### src/rtl/symbol_stream_gen.sv
// Plays a latched word of NSYM base-4 symbols MSB-first on a[1:0], HOLD clocks per symbol.
// Optional macro SSG_REPEAT_EN: loop the latched word until stop is asserted.
module symbol_stream_gen #(
  parameter int unsigned NSYM = 9,
  parameter int unsigned HOLD = 2,
  parameter int unsigned IDXW = 4
) (
  input  logic              clk,
  input  logic              reset,
  input  logic              start,
  input  logic [2*NSYM-1:0] word,
  input  logic              pause,
  input  logic              stop,
  output logic [1:0]        a,
  output logic              a_valid,
  output logic              busy,
  output logic              done,
  output logic [IDXW-1:0]   sym_idx
);

  localparam int unsigned W  = 2 * NSYM;
  localparam int unsigned HW = (HOLD > 1) ? $clog2(HOLD) : 1;

`ifdef SSG_REPEAT_EN
  localparam bit RepeatEn = 1'b1;
`else
  localparam bit RepeatEn = 1'b0;
`endif

  typedef enum logic [1:0] {StIdle, StPlay, StDone} state_e;

  state_e          state_q, state_d;
  logic [W-1:0]    word_q, word_d;
  logic [HW-1:0]   hold_q, hold_d;
  logic [IDXW-1:0] idx_q, idx_d;
  logic            done_q, done_d;
  logic            stop_hit;

  // Folds to constant 0 when looping is not built in.
  assign stop_hit = stop & RepeatEn;

  always_ff @(posedge clk or negedge reset) begin
    if (!reset) begin
      state_q <= StIdle;
      word_q  <= '0;
      hold_q  <= '0;
      idx_q   <= '0;
      done_q  <= 1'b0;
    end else begin
      state_q <= state_d;
      word_q  <= word_d;
      hold_q  <= hold_d;
      idx_q   <= idx_d;
      done_q  <= done_d;
    end
  end

  always_comb begin
    state_d = state_q;
    word_d  = word_q;
    hold_d  = hold_q;
    idx_d   = idx_q;
    done_d  = 1'b0;
    unique case (state_q)
      StIdle: begin
        if (start) begin
          word_d  = word;
          hold_d  = '0;
          idx_d   = '0;
          state_d = StPlay;
        end
      end
      StPlay: begin
        if (stop_hit) begin
          hold_d  = '0;
          idx_d   = '0;
          done_d  = 1'b1;
          state_d = StDone;
        end else if (!pause) begin
          if (hold_q == HW'(HOLD - 1)) begin
            hold_d = '0;
            if (idx_q == IDXW'(NSYM - 1)) begin
              // End of pass: loop back to symbol 0 or retire through StDone.
              idx_d   = '0;
              done_d  = 1'b1;
              state_d = RepeatEn ? StPlay : StDone;
            end else begin
              idx_d = idx_q + IDXW'(1);
            end
          end else begin
            hold_d = hold_q + HW'(1);
          end
        end
      end
      StDone: state_d = StIdle;
      default: state_d = StIdle;
    endcase
  end

  always_comb begin
    a = 2'b00;
    if (state_q == StPlay) begin
      a = word_q[W - 1 - 2 * int'(idx_q) -: 2];
    end
  end

  assign a_valid = (state_q == StPlay);
  assign busy    = (state_q == StPlay);
  assign done    = done_q;
  assign sym_idx = idx_q;

endmodule

### config.mk
export PLATFORM = ihp-sg13g2
export DESIGN_NAME = symbol_stream_gen
export DESIGN_NICKNAME = d
export VERILOG_FILES = /design/src/rtl/symbol_stream_gen.sv
export SDC_FILE = /design/constraint.sdc
export NUM_CORES = 1
export LEC_CHECK = 0
export ABC_AREA = 1
export BUFFER_PORTS_ARGS = -buffer_cell sg13g2_buf_2
export CORE_UTILIZATION = 35
export CTS_CLUSTER_DIAMETER = 100
export CTS_CLUSTER_SIZE = 4
export DETAILED_ROUTE_END_ITERATION = 10
export GPL_TIMING_DRIVEN = 0
export PLACE_DENSITY_LB_ADDON = 0.25
export SLEW_MARGIN = 5
export SYNTH_ARGS = -nofsm -noshare
export SYNTH_HDL_FRONTEND = slang
export SYNTH_SLANG_ARGS = --single-unit
### constraint.sdc
create_clock -name clk -period 1.4 [get_ports clk]
set_input_delay 0.21 -clock clk [delete_from_list [all_inputs] [get_ports clk]]
set_output_delay 0.21 -clock clk [all_outputs]
set_load 0.01 [all_outputs]
**Word level (Yosys, flattened, before mapping)**

Cells that the tools add are included.

- Flip-flop bits (word level): 26
- Bits of input ports: 23
- Output and inout port bits: 9
- Word-level logic and storage cells: 40

- Add/subtract/negate cells: 3
- Equality and inequality tests: 6
- Shift operators: 1
- Multiplexer cells: 19
- Reduce and logical (&&, ||, !) cells: 6

Operator list:

| cell | number |
|---|---|
| indexed part select 19 x 33 -> 2 bit | 1 |
| 2-to-1 mux 4 bit | 4 |
| 2-to-1 mux 2 bit | 5 |
| one-hot mux 4 bit (2 select lines) | 1 |
| AND reduction 4 bit | 2 |
| 2-to-1 mux 1 bit | 7 |
| subtractor 5 x 5 -> 6 bit, first input constant | 1 |
| adder 4 x 1 -> 4 bit, second input constant | 1 |
| == test 4 bit, second input constant | 1 |
| inequality test 2 x 1 -> 1 bit, second input constant | 2 |
| inequality test 2 bit, second input constant | 2 |
| one-hot mux 2 bit (2 select lines) | 1 |
| AND reduction 3 bit | 1 |
| == test 2 x 1 -> 1 bit, second input constant | 1 |
| logical NOT 2 bit | 1 |
| one-hot mux 1 bit (2 select lines) | 1 |
| AND reduction 2 bit | 1 |
| nonzero test 2 bit | 1 |
| adder 1 bit, second input constant | 1 |

**Depth between registers and ports, before layout**

Gate-level depths: netlist of the first run.

- Depth in word-level cells: 5
- Gate-level depth with buffers: 8

**Worst setup path after synthesis of the first run**

OpenSTA, ideal clock, no wires.

- Kind: reg2out
- From: register idx_q[0], in the netlist sym_idx[0]
- To: output a[1]
- Arrival time: 0.765 ns
- Data required time: 1.190 ns
- Setup slack: 0.425 ns
- Cell stages (with the launch flop): 8
- Buffers on the path: 0
- Cell sequence: dfrbpq_1 > nand2_1 > inv_1 > nand2_1 > nor2b_1 > nand2_1 > nand3_1 > a21oi_1

- Cells in the longest elaborated chain, start to end: 3

Ends and longest elaborated chain:

| what | RTL line | source |
|---|---|---|
| start, declared | 35 | `logic [IDXW-1:0] idx_q, idx_d;` |
| start signal, assigned | 53 | `idx_q <= idx_d;` |
| subtractor 5 x 5 -> 6 bit | 103 | `a = word_q[W - 1 - 2 * int'(idx_q) -: 2];` |
| indexed part select 19 x 33 -> 2 bit | 103 |  |
| 2-to-1 mux 2 bit | 102 | `if (state_q == StPlay) begin` |
| end, declared | 14 | `output logic [1:0] a,` |

Every way passes these cells.

**Worst setup path in the final report of the first run**

Ends and elaborated chain as after synthesis.

==> run summary, run 1 <==
first-pass GRT wire length - 6847 um
worst path required time - 1.19 ns
vias per inst - 5.633
xor and xnor area share after synthesis - 0.006339
largest family of logic cells by synthesized area - simple AND/OR/NAND/NOR gates
CTS H-tree depth - 2
largest net degree at the start of global routing - 9
Clock Latency Late Sink - 0.20 ns
Slew @ Worst Pin - 0.2386 ns
reg-to-reg endpoint - word_q[14]
WL Metal3 - 1887 um
# DRC - 0
final hold vios - 0
Worst Hold Endpoint - word_q[7]
Reg-to-Reg Start - state_q[0]
GRT overflow - 0
Rows - 21
number of synthesized register bits - 26
Inserted Diodes - 0
die width - 115.9 um
post-route cell area - 0.002767 mm2
core area - 0.006363 mm2
Clock Sinks - 26
Routed wire per std cell - 24.06 um
max cap viols - 0
Critical Path Start Type - register
final period utilization - 0.9151
Final Slew Violations - 0
fraction of layout cells with a size suffix above 1 - 0.2667
Pre-antenna DRT Iters - 4
Buffers on Ports - 30
Total GRT Usage - 0.04708
nets - 203
# Taps - 0
Synth Net Count - 152
routed length on Metal2 - 2409 um
Hold Startpoint - word[7]
Layout Skew - 0.0008203 ns
Worst setup EP type - output port
Metal4 WL post-DR - 34 um
post-synthesis mux area share - 0.1347
CTS buffer count - 5
die extent in y - 115.9 um
R2R Setup Slk - 0.30 ns
area grow syn2layout - 20.84%
worst min-delay path class - input pin to register
Synth Warn # - 1
Hold Path Depth - 3
via count - 1014
dpl cells - 166
kind of critical path - register to output port
worst-case clock buffer depth - 2
Syn Area/Cell - 17.75 um2
gpl congestion - 0.4725
Mapped Cells - 129
status - complete, no violations
R2R depth - 5
starting density of the core - 0.3599
Mapped Area - 0.002290 mm2
Area after DPL - 0.002613 mm2
Worst-path clk slew - 0.05 ns
vias in the first global route - 1082
Pwr Density - 1107 mW/mm2
max-fanout violation count - 0
Fin Setup TNS - 0 ns
fin cells - 180
Boundary Pins - 32
setup violators final - 0
Compound-Gate Fraction of Synth Area - 0.06968
Worst EP arrival - 1.07 ns
Final Hold Slack - 0.1907 ns
total chip power - 0.003062 W
Root Driver - buf_4
CTS tree - done
Post-DP HPWL - 3482 um
Routed WL - 4331 um
Routed Antenna Nets - 0
leakage power - 235.9 nW
simple-gate area share of the yosys netlist - 0.1846
Rel. slew slack - 0.9049
min cycle time layout - 1.281 ns
hold bufs inserted after CTS - 0
CP max FO - 5
Cell variety after synth - 19
initial antenna violation count - 0
peak supply drop - 5.339 mV
Die ar. - 0.01343 mm2
Seq/Total Area, Yosys - 0.5563
fmax - 0.7806 GHz
DRT iter0 DRCs - 39
## stage by stage
| step | setup WS, ns | utilization |
|---|---|---|
| 5_1_grt | -0.01289 | 0.4348 |
| 3_5_place_dp | 0.2060 | 0.4106 |
| 4_1_cts | -0.006772 | 0.4243 |
| 6_report | 0.1189 | 0.4348 |
| 3_3_place_gp | 0.2224 | 0.4026 |
| 2_1_floorplan | 0.4251 | - |
## report_power, final
part | internal (W) | switching (W)
combinational | 0.000543 | 0.000576
clock | 0.000136 | 0.000154
sequential | 0.00151 | 0.000142
## metal layers
metal | up-vias | GRT usage | part of all wire
Metal1 | 552 | - | -
Metal2 | 451 | 0.1254 | 0.56
Metal4 | 0 | 0 | 0.0079
Metal5 | - | 0 | 0
Metal3 | 11 | 0.07023 | 0.44
## what timing repair did
action,in CTS,in global routing
resized for setup,1,5
pin swaps,0,4
setup endpoints to repair,1,2
cloned,0,0
setup buffers,0,8
## placed cells by master (no fill, tap or decap)
| master | count |
|---|---|
| a21oi_1 | 8 |
| a22oi_1 | 3 |
| buf_1 | 15 |
| buf_2 | 31 |
| buf_4 | 5 |
| buf_8 | 1 |
| dfrbpq_1 | 24 |
| dfrbpq_2 | 2 |
| inv_1 | 14 |
| inv_2 | 1 |
| mux2_1 | 17 |
| nand2_1 | 22 |
| nand2_2 | 4 |
| nand2b_1 | 1 |
| nand2b_2 | 1 |
| nand3_1 | 5 |
| nor2_1 | 10 |
| nor2_2 | 2 |
| nor2b_1 | 3 |
| nor3_1 | 3 |
| nor3_2 | 1 |
| o21ai_1 | 6 |
| xnor2_1 | 1 |
## worst max-delay path: stages (launching register included)
cell	delay, ns
dfrbpq_2	0.21
nor2_2	0.12
nand2_2	0.08
inv_1	0.05
nor2_1	0.06
nor2_1	0.07
nand3_1	0.09
a21oi_1	0.09
buf_2	0.10
## worst max-delay path by stage
stage | from | endpoint
3_3_place_gp | sym_idx[0] | a[1]
6_report | sym_idx[0] | a[1]
3_5_place_dp | sym_idx[0] | a[1]
5_1_grt | sym_idx[0] | a[1]
2_1_floorplan | sym_idx[0] | a[1]
4_1_cts | sym_idx[0] | a[0]
## cell type report
class | count | area (um2)
repair buffers | 44 | 373.8
clock inverters | 2 | 10.89
plain buffers | 3 | 39.92
fillers | 403 | 3596
clock buffers | 5 | 72.58
flip-flops and latches | 26 | 1277
multi-input cells | 87 | 919.9
inverters | 13 | 72.58
## cell families (layout without fill, tap and decap cells)
logic type	after synthesis	count (layout)
muxes	17	17
DFF	26	26
AOI/OAI and AO/OA	17	17
xor gates and xnor gates	1	1
and+or+nand+nor	52	52
buffers and inverters	16	67
## cell usage after synthesis, drive strengths merged
library cell	instances	area [um2]
nand2b	2	23.59
nor2b	3	27.22
buf	3	39.92
a22oi	3	32.55
a21oi	8	72.58
nand3	5	45.36
xnor2	1	14.52
inv	13	70.76
nand2	26	196.0
nor2	12	94.35
dfrbpq	26	1274
mux2	17	308.4
nor3	4	36.29
o21ai	6	54.43
## flip-flops by register name, indices dropped and copies added, names as in the netlist
signal and count:
hold_q 1, done 1, sym_idx 4, word_q 18, state_q 2
(Power assumes the default switching activity.)
==> run 2: changes to the inputs <==
Settings changed: CELL_PAD_IN_SITES_DETAIL_PLACEMENT from default to 0, CELL_PAD_IN_SITES_GLOBAL_PLACEMENT from default to 2.
==> run 2 against run 1 <==
  * Maximum frequency grew 0.42%
  * Final cell count is the same
  * Sequential share of layout area grew 0.091 points
  * Core utilization shrank 0.086 points
  * Die area is the same
  * Final area shrank 0.20%
  * Wire length grew 1.9%
  * Count of clock-buffer cells in the layout is the same
  * First-iteration DRC count shrank 21%
==> run summary, run 2 (synthesis gave the netlist of run 1 again) <==
area grow syn2layout - 20.60%
Boundary Pins - 32 (unchanged)
vias in the first global route - 1118 (+3.3%)
CTS H-tree depth - 2 (unchanged)
Metal4 WL post-DR - 40 um (+18%)
Die ar. - 0.01343 mm2 (unchanged)
final hold vios - 0 (unchanged)
max-fanout violation count - 0 (unchanged)
crit path launch - sym_idx[1]
Final Slew Violations - 0 (unchanged)
peak supply drop - 27.52 mV (+420%)
R2R depth - 5 (unchanged)
leakage power - 238.2 nW (+1.0%)
Slew @ Worst Pin - 0.2644 ns (+0.02587 ns)
worst path required time - 1.19 ns (about the same)
Largest register FFs - 18 (unchanged)
most frequent cells in the layout - buf_2 (31), dfrbpq_1 (24), nand2_1 (22)
Pre-antenna DRT Iters - 3 (-1)
die extent in y - 115.9 um (unchanged)
worst-case clock buffer depth - 2 (unchanged)
Critical Path Start Type - register
Routed wire per std cell - 24.51 um (+1.9%)
GRT overflow - 0 (unchanged)
setup ws final - 0.1242 ns (+0.005295 ns)
hold bufs inserted after CTS - 0 (unchanged)
critical path cell sequence - nor2_2, buf_1, xnor2_1, nor2b_1, nand2_1, nand3_1, a21oi_1, buf_2
Reg-to-Reg Start - state_q[0]
# DRC - 0 (unchanged)
core area - 0.006363 mm2 (unchanged)
vias per inst - 5.550 (-1.5%)
setup violators final - 0 (unchanged)
delay of the slowest critical-path stage - 0.22 ns (about the same)
CP max FO - 6 (+1)
area of the multi-input gates - 912.6 um2 (-0.79%)
FF+latch area - 0.001277 mm2 (unchanged)
DRT iter0 DRCs - 31 (-21%)
reg-to-reg endpoint - word_q[13]
die width - 115.9 um (unchanged)
most common cell after layout, fill and taps aside - buf_2
first-pass GRT wire length - 7135 um (+4.2%)
largest net degree at the start of global routing - 9 (unchanged)
CTS tree - done
dpl ws - 0.1988 ns (-0.007112 ns)
Layout Skew - 0.003686 ns (+0.002866 ns)
fraction of layout cells with a size suffix above 1 - 0.2667 (unchanged)
status - complete, no violations
Pwr Density - 1111 mW/mm2 (+0.44%)
fin util - 0.4340 (-0.0008560)
final period utilization - 0.9113 (-0.003782)
gpl congestion - 0.4863 (+2.9%)
CTS buffer count - 5 (unchanged)
Post-DP HPWL - 3444 um (-1.1%)
kind of critical path - register to output port
Routed WL - 4412 um (+1.9%)
fillers - 396 (-1.7%)
busiest grt layer - Metal2
Critical Path Sink - a[1]
# Taps - 0 (unchanged)
GR Util Metal2 - 0.1212 (-0.004215)
Worst setup EP type - output port
Top Family by Delay on Critical Path - simple AND/OR/NAND/NOR gates
routed length on Metal2 - 2354 um (-2.3%)
total chip power - 0.003069 W (+0.24%)
Routed Antenna Nets - 0 (unchanged)
WL Metal3 - 2017 um (+6.9%)
Metal4 Use GR - 0 (unchanged)
Inserted Diodes - 0 (unchanged)
WP depth - 8 (unchanged)
Rows - 21 (unchanged)
worst min-delay path class - input pin to register
Worst EP arrival - 1.07 ns (about the same)
fmax - 0.7838 GHz (+0.42%)
min cycle time layout - 1.276 ns (-0.005295 ns)
Root Driver - buf_4
slowest cell on the critical path - dfrbpq_2
Top reg by flops - word_q
starting density of the core - 0.3599 (unchanged)
Buffers on Ports - 30 (unchanged)
Worst-path clk slew - 0.05 ns (about the same)
GR Util Metal3 - 0.08016 (+0.009922)
nets - 203 (unchanged)
crit path buf inv count - 2 (unchanged)
Total GRT Usage - 0.04904 (+0.001955)
Clock Sinks - 26 (unchanged)
R2R Setup Slk - 0.28 ns (-0.02 ns)
Final Hold Slack - 0.1806 ns (-0.01015 ns)
max cap viols - 0 (unchanged)
Clock Latency Late Sink - 0.20 ns (about the same)
Rel. slew slack - 0.8945 (-0.01032)
via count - 999 (-1.5%)
initial antenna violation count - 0 (unchanged)
-- run 2: through the flow --
| stage | cell area [um2] | TNS [ns] | instances |
|---|---|---|---|
| floorplan | 2290 | 0 | 129 |
| global placement | 2562 | 0 | 159 |
| detailed placement | 2613 | 0 | 166 |
| CTS | 2714 | 0 | 175 |
| global route | 2762 | -0.008154 | 180 |
| finish | 2762 | 0 | 180 |
-- run 2: repair_timing --
| item | CTS | global route |
|---|---|---|
| setup endpoints to repair | 1 | 2 |
| setup buffers | 2 | 5 |
| gates resized for setup | 1 | 5 |
| pin swaps | 1 | 1 |
-- run 2: layer usage --
metal,part of all wire,vias to the layer above
Metal1,-,550
Metal2,0.53,445
Metal5,0,-
Metal3,0.46,4
Metal4,0.0091,0
-- run 2: where the power goes --
group | internal, W | switching [W] | total [W]
sequential | 0.00151 | 0.000146 | 0.00165
combinational | 0.000538 | 0.000572 | 0.00111
clock | 0.000137 | 0.000167 | 0.000304
total | 0.00218 | 0.000885 | 0.00307
-- run 2: area by class of cell --
type,instances,share of cell area
flip-flops and latches,26,0.4625
clock buffers,5,0.02628
multi-input cells,87,0.3305
clock inverters,2,0.003942
plain buffers,3,0.01445
inverters,13,0.02694
repair buffers,44,0.1353
-- run 2: worst min-delay path by stage --
stage               slack [ns]         to  cells after the start  startpoint
finish                    0.18  word_q[7]                      3     word[7]
global route              0.18  word_q[7]                      3     word[7]
CTS                       0.18  word_q[7]                      3     word[7]
detailed placement        0.29  word_q[7]                      2   word_q[7]
global placement          0.28  word_q[7]                      2   word_q[7]
floorplan                 0.27  word_q[7]                      2   word_q[7]
-- run 2: worst reg2reg max path: cells and delay by family (launching register included) --
kind	cells	stage delay, ns
buf+inv	2	0.35
flops	1	0.20
mux	1	0.18
simple gates	2	0.27
==> run 3: changes to the inputs <==
Settings changed: ABC_AREA 1 to default.
==> run 3 against run 2 <==
  * Via count up 2.2%
  * Count of clock-buffer cells in the layout is the same
  * Register-to-register slack worse by 0.09 ns
  * First-iteration DRC count is 100% higher
  * Global-route usage hardly changed
  * Clock skew down 0.0016 ns
  * Largest cell class unchanged
==> run summary, run 3 <==
Syn Area/Cell - 19.60 um2 (+10%)
core area - 0.006516 mm2 (+2.4%)
Die ar. - 0.01384 mm2 (+3.1%)
WL Metal3 - 2158 um (+7.0%)
initial antenna violation count - 0 (unchanged)
max-fanout violation count - 0 (unchanged)
Post-DP HPWL - 3656 um (+6.2%)
fmax - 0.7480 GHz (-4.6%)
hold bufs inserted after CTS - 0 (unchanged)
area grow syn2layout - 23.29%
Total GRT Usage - 0.04927 (+0.0002293)
fin cells - 173 (-3.9%)
nets - 196 (-3.4%)
Pwr Density - 1012 mW/mm2 (-8.9%)
Seq/Total Area, Yosys - 0.5326 (-0.02365)
count leader, synth - dfrbpq_1
simple-gate area share of the yosys netlist - 0.1449 (-0.03972)
Mapped Cells - 122 (-5.4%)
number of synthesized register bits - 26 (unchanged)
Synth area leaders - dfrbpq_1 (53%), mux2_1 (14%), buf_8 (3.9%), nor3_1 (3.8%), o21ai_1 (3.4%)
final hold vios - 0 (unchanged)
via count - 1021 (+2.2%)
Slew @ Worst Pin - 0.2348 ns (-0.02962 ns)
most frequent cells in the layout - buf_2 (34), dfrbpq_1 (23), mux2_1 (19)
worst-case clock buffer depth - 2 (unchanged)
Root Driver - buf_4
final period utilization - 0.9550 (+0.04367)
GR Util Metal2 - 0.1223 (+0.001107)
Inserted Diodes - 0 (unchanged)
peak supply drop - 10.28 mV (-63%)
Area after DPL - 0.002736 mm2 (+4.7%)
xor and xnor area share after synthesis - 0.01214 (+0.005801)
Routed wire per std cell - 26.92 um (+9.8%)
vias in the first global route - 1081 (-3.3%)
Top reg by flops - word_q
status - complete, no violations
leakage power - 244.3 nW (+2.5%)
Clock Sinks - 26 (unchanged)
GRT overflow - 0 (unchanged)
worst min-delay path class - input pin to register
Worst-path clk slew - 0.05 ns (about the same)
min cycle time layout - 1.337 ns (+0.06114 ns)
Metal4 WL post-DR - 120 um (+200%)
Rows - 21 (unchanged)
Routed Antenna Nets - 0 (unchanged)
Boundary Pins - 32 (unchanged)
Pre-antenna DRT Iters - 4 (+1)
CTS H-tree depth - 2 (unchanged)
Buffers on Ports - 30 (unchanged)
post-route cell area - 0.002948 mm2 (+6.8%)
setup violators final - 0 (unchanged)
max cap viols - 0 (unchanged)
Worst setup EP type - output port
busiest grt layer - Metal2
Metal4 Use GR - 0.001378 (+0.001378)
Routed WL - 4657 um (+5.6%)
synth cell count leaders - dfrbpq_1 (26), mux2_1 (19), nor3_1 (10)
worst path required time - 1.19 ns (about the same)
fraction of layout cells with a size suffix above 1 - 0.3353 (+0.06859)
most common cell after layout, fill and taps aside - buf_2
Mapped Area - 0.002391 mm2 (+4.4%)
cell taking the most area after synthesis - dfrbpq_1
GR Util Metal3 - 0.07897 (-0.001189)
kind of critical path - register to output port
Compound-Gate Fraction of Synth Area - 0.08647 (+0.01678)
Cell variety after synth - 26 (+7)
vias per inst - 5.902 (+6.3%)
Critical Path Start Type - register
Post-synth top flop - dfrbpq_1
CTS tree - done
Layout Skew - 0.002067 ns (-0.001619 ns)
Worst EP arrival - 1.13 ns (+0.06 ns)
largest family of logic cells by synthesized area - simple AND/OR/NAND/NOR gates
CTS buffer count - 5 (unchanged)
fillers - 379 (-4.3%)
Rel. slew slack - 0.9063 (+0.01181)
Final Slew Violations - 0 (unchanged)
Synth Warn # - 1 (unchanged)
Largest register FFs - 18 (unchanged)
CP max FO - 6 (unchanged)
Synth top area share - 0.5326 (-0.02365)
gpl congestion - 0.4858 (-0.10%)
unrepaired setup endpoints after global routing - true
first-pass GRT wire length - 7286 um (+2.1%)
post-synthesis mux area share - 0.1442 (+0.009449)
dpl cells - 162 (-2.4%)
DRT iter0 DRCs - 62 (+100%)
routed length on Metal2 - 2378 um (+1.0%)
largest net degree at the start of global routing - 9 (unchanged)
Clock Latency Late Sink - 0.19 ns (about the same)
Synth Net Count - 145 (-4.6%)
die width - 117.7 um (+1.5%)
starting density of the core - 0.3670 (+0.007177)
die extent in y - 117.7 um (+1.5%)
# DRC - 0 (unchanged)
# Taps - 0 (unchanged)
## run 3: changes by cell type after synthesis, sizes merged, moves of 4 or more
cell / change
nand2: -21
nor3: +7
buf: +6
inv: -5
a21oi: -4
nand3: -4
## run 3: timing repair
action,4_1_cts,5_1_grt
setup buffers,1,3
setup endpoints to repair,2,2
gates resized for setup,7,8
pin swaps,1,4
cloned,0,0
## run 3: path summary, 6_finish.rpt
kind | end | slack (ns) | startpoint | cells past startpoint
setup / recovery | a[1] | 0.06 | sym_idx[0] | 8
hold / removal | state_q[1] | 0.17 | pause | 2
setup reg to reg | sym_idx[3] | 0.19 | state_q[1] | 8
hold reg to reg | state_q[0] | 0.28 | state_q[1] | 1
max in group asynchronous | word_q[0] | 0.72 | reset | 3
min in group asynchronous | sym_idx[2] | 0.37 | reset | 2
## run 3: critical path, cell delays in order (launching register included)
cell and delay, ns:
dfrbpq_2 0.20, buf_8 0.08, buf_16 0.07, mux2_1 0.14, nor3_2 0.04, a21oi_1 0.07
o21ai_1 0.06, a221oi_1 0.14, buf_2 0.12
## run 3: routing by layer
metal | share of wire | vias up
Metal2 | 0.51 | 451
Metal3 | 0.46 | 22
Metal1 | - | 548
Metal5 | 0 | -
Metal4 | 0.026 | 0
## run 3: cells by family after synthesis
logic type | count (synthesis)
xor gates and xnor gates | 2
muxes | 19
buffers and inverters | 17
DFF | 26
AOI/OAI and AO/OA | 20
and+or+nand+nor | 38
## run 3: final cells by class
type / instances / area (um2) / share of cell area
Clock buffer: 5 / 72.58 / 0.02462
Clock inverter: 2 / 10.89 / 0.003692
Multi-Input combinational cell: 79 / 945.3 / 0.3206
Buffer: 9 / 141.5 / 0.04800
Timing Repair Buffer: 44 / 446.3 / 0.1514
Inverter: 8 / 52.62 / 0.01785
Sequential cell: 26 / 1279 / 0.4338
## run 3: where the power goes
| part | internal [W] | total, W | switching [W] |
|---|---|---|---|
| logic | 0.000640 | 0.00111 | 0.000468 |
| registers | 0.00144 | 0.00158 | 0.000130 |
| clock network | 0.000137 | 0.000301 | 0.000164 |
| total | 0.00222 | 0.00298 | 0.000763 |
## run 3: metrics by stage
stage | utilization | power, W | hold slack (ns) | TNS (ns) | setup WS [ns]
3_3_place_gp | 0.4088 | 0.002509 | 0.2554 | 0 | 0.2200
2_1_floorplan | - | 0.002227 | 0.2457 | 0 | 0.3667
6_report | 0.4525 | 0.002985 | 0.1682 | 0 | 0.06303
5_1_grt | 0.4525 | 0.003179 | 0.1642 | -0.06292 | -0.03345
4_1_cts | 0.4386 | 0.002906 | 0.1596 | 0 | 0.006163
3_5_place_dp | 0.4199 | 0.002552 | 0.2726 | 0 | 0.06868
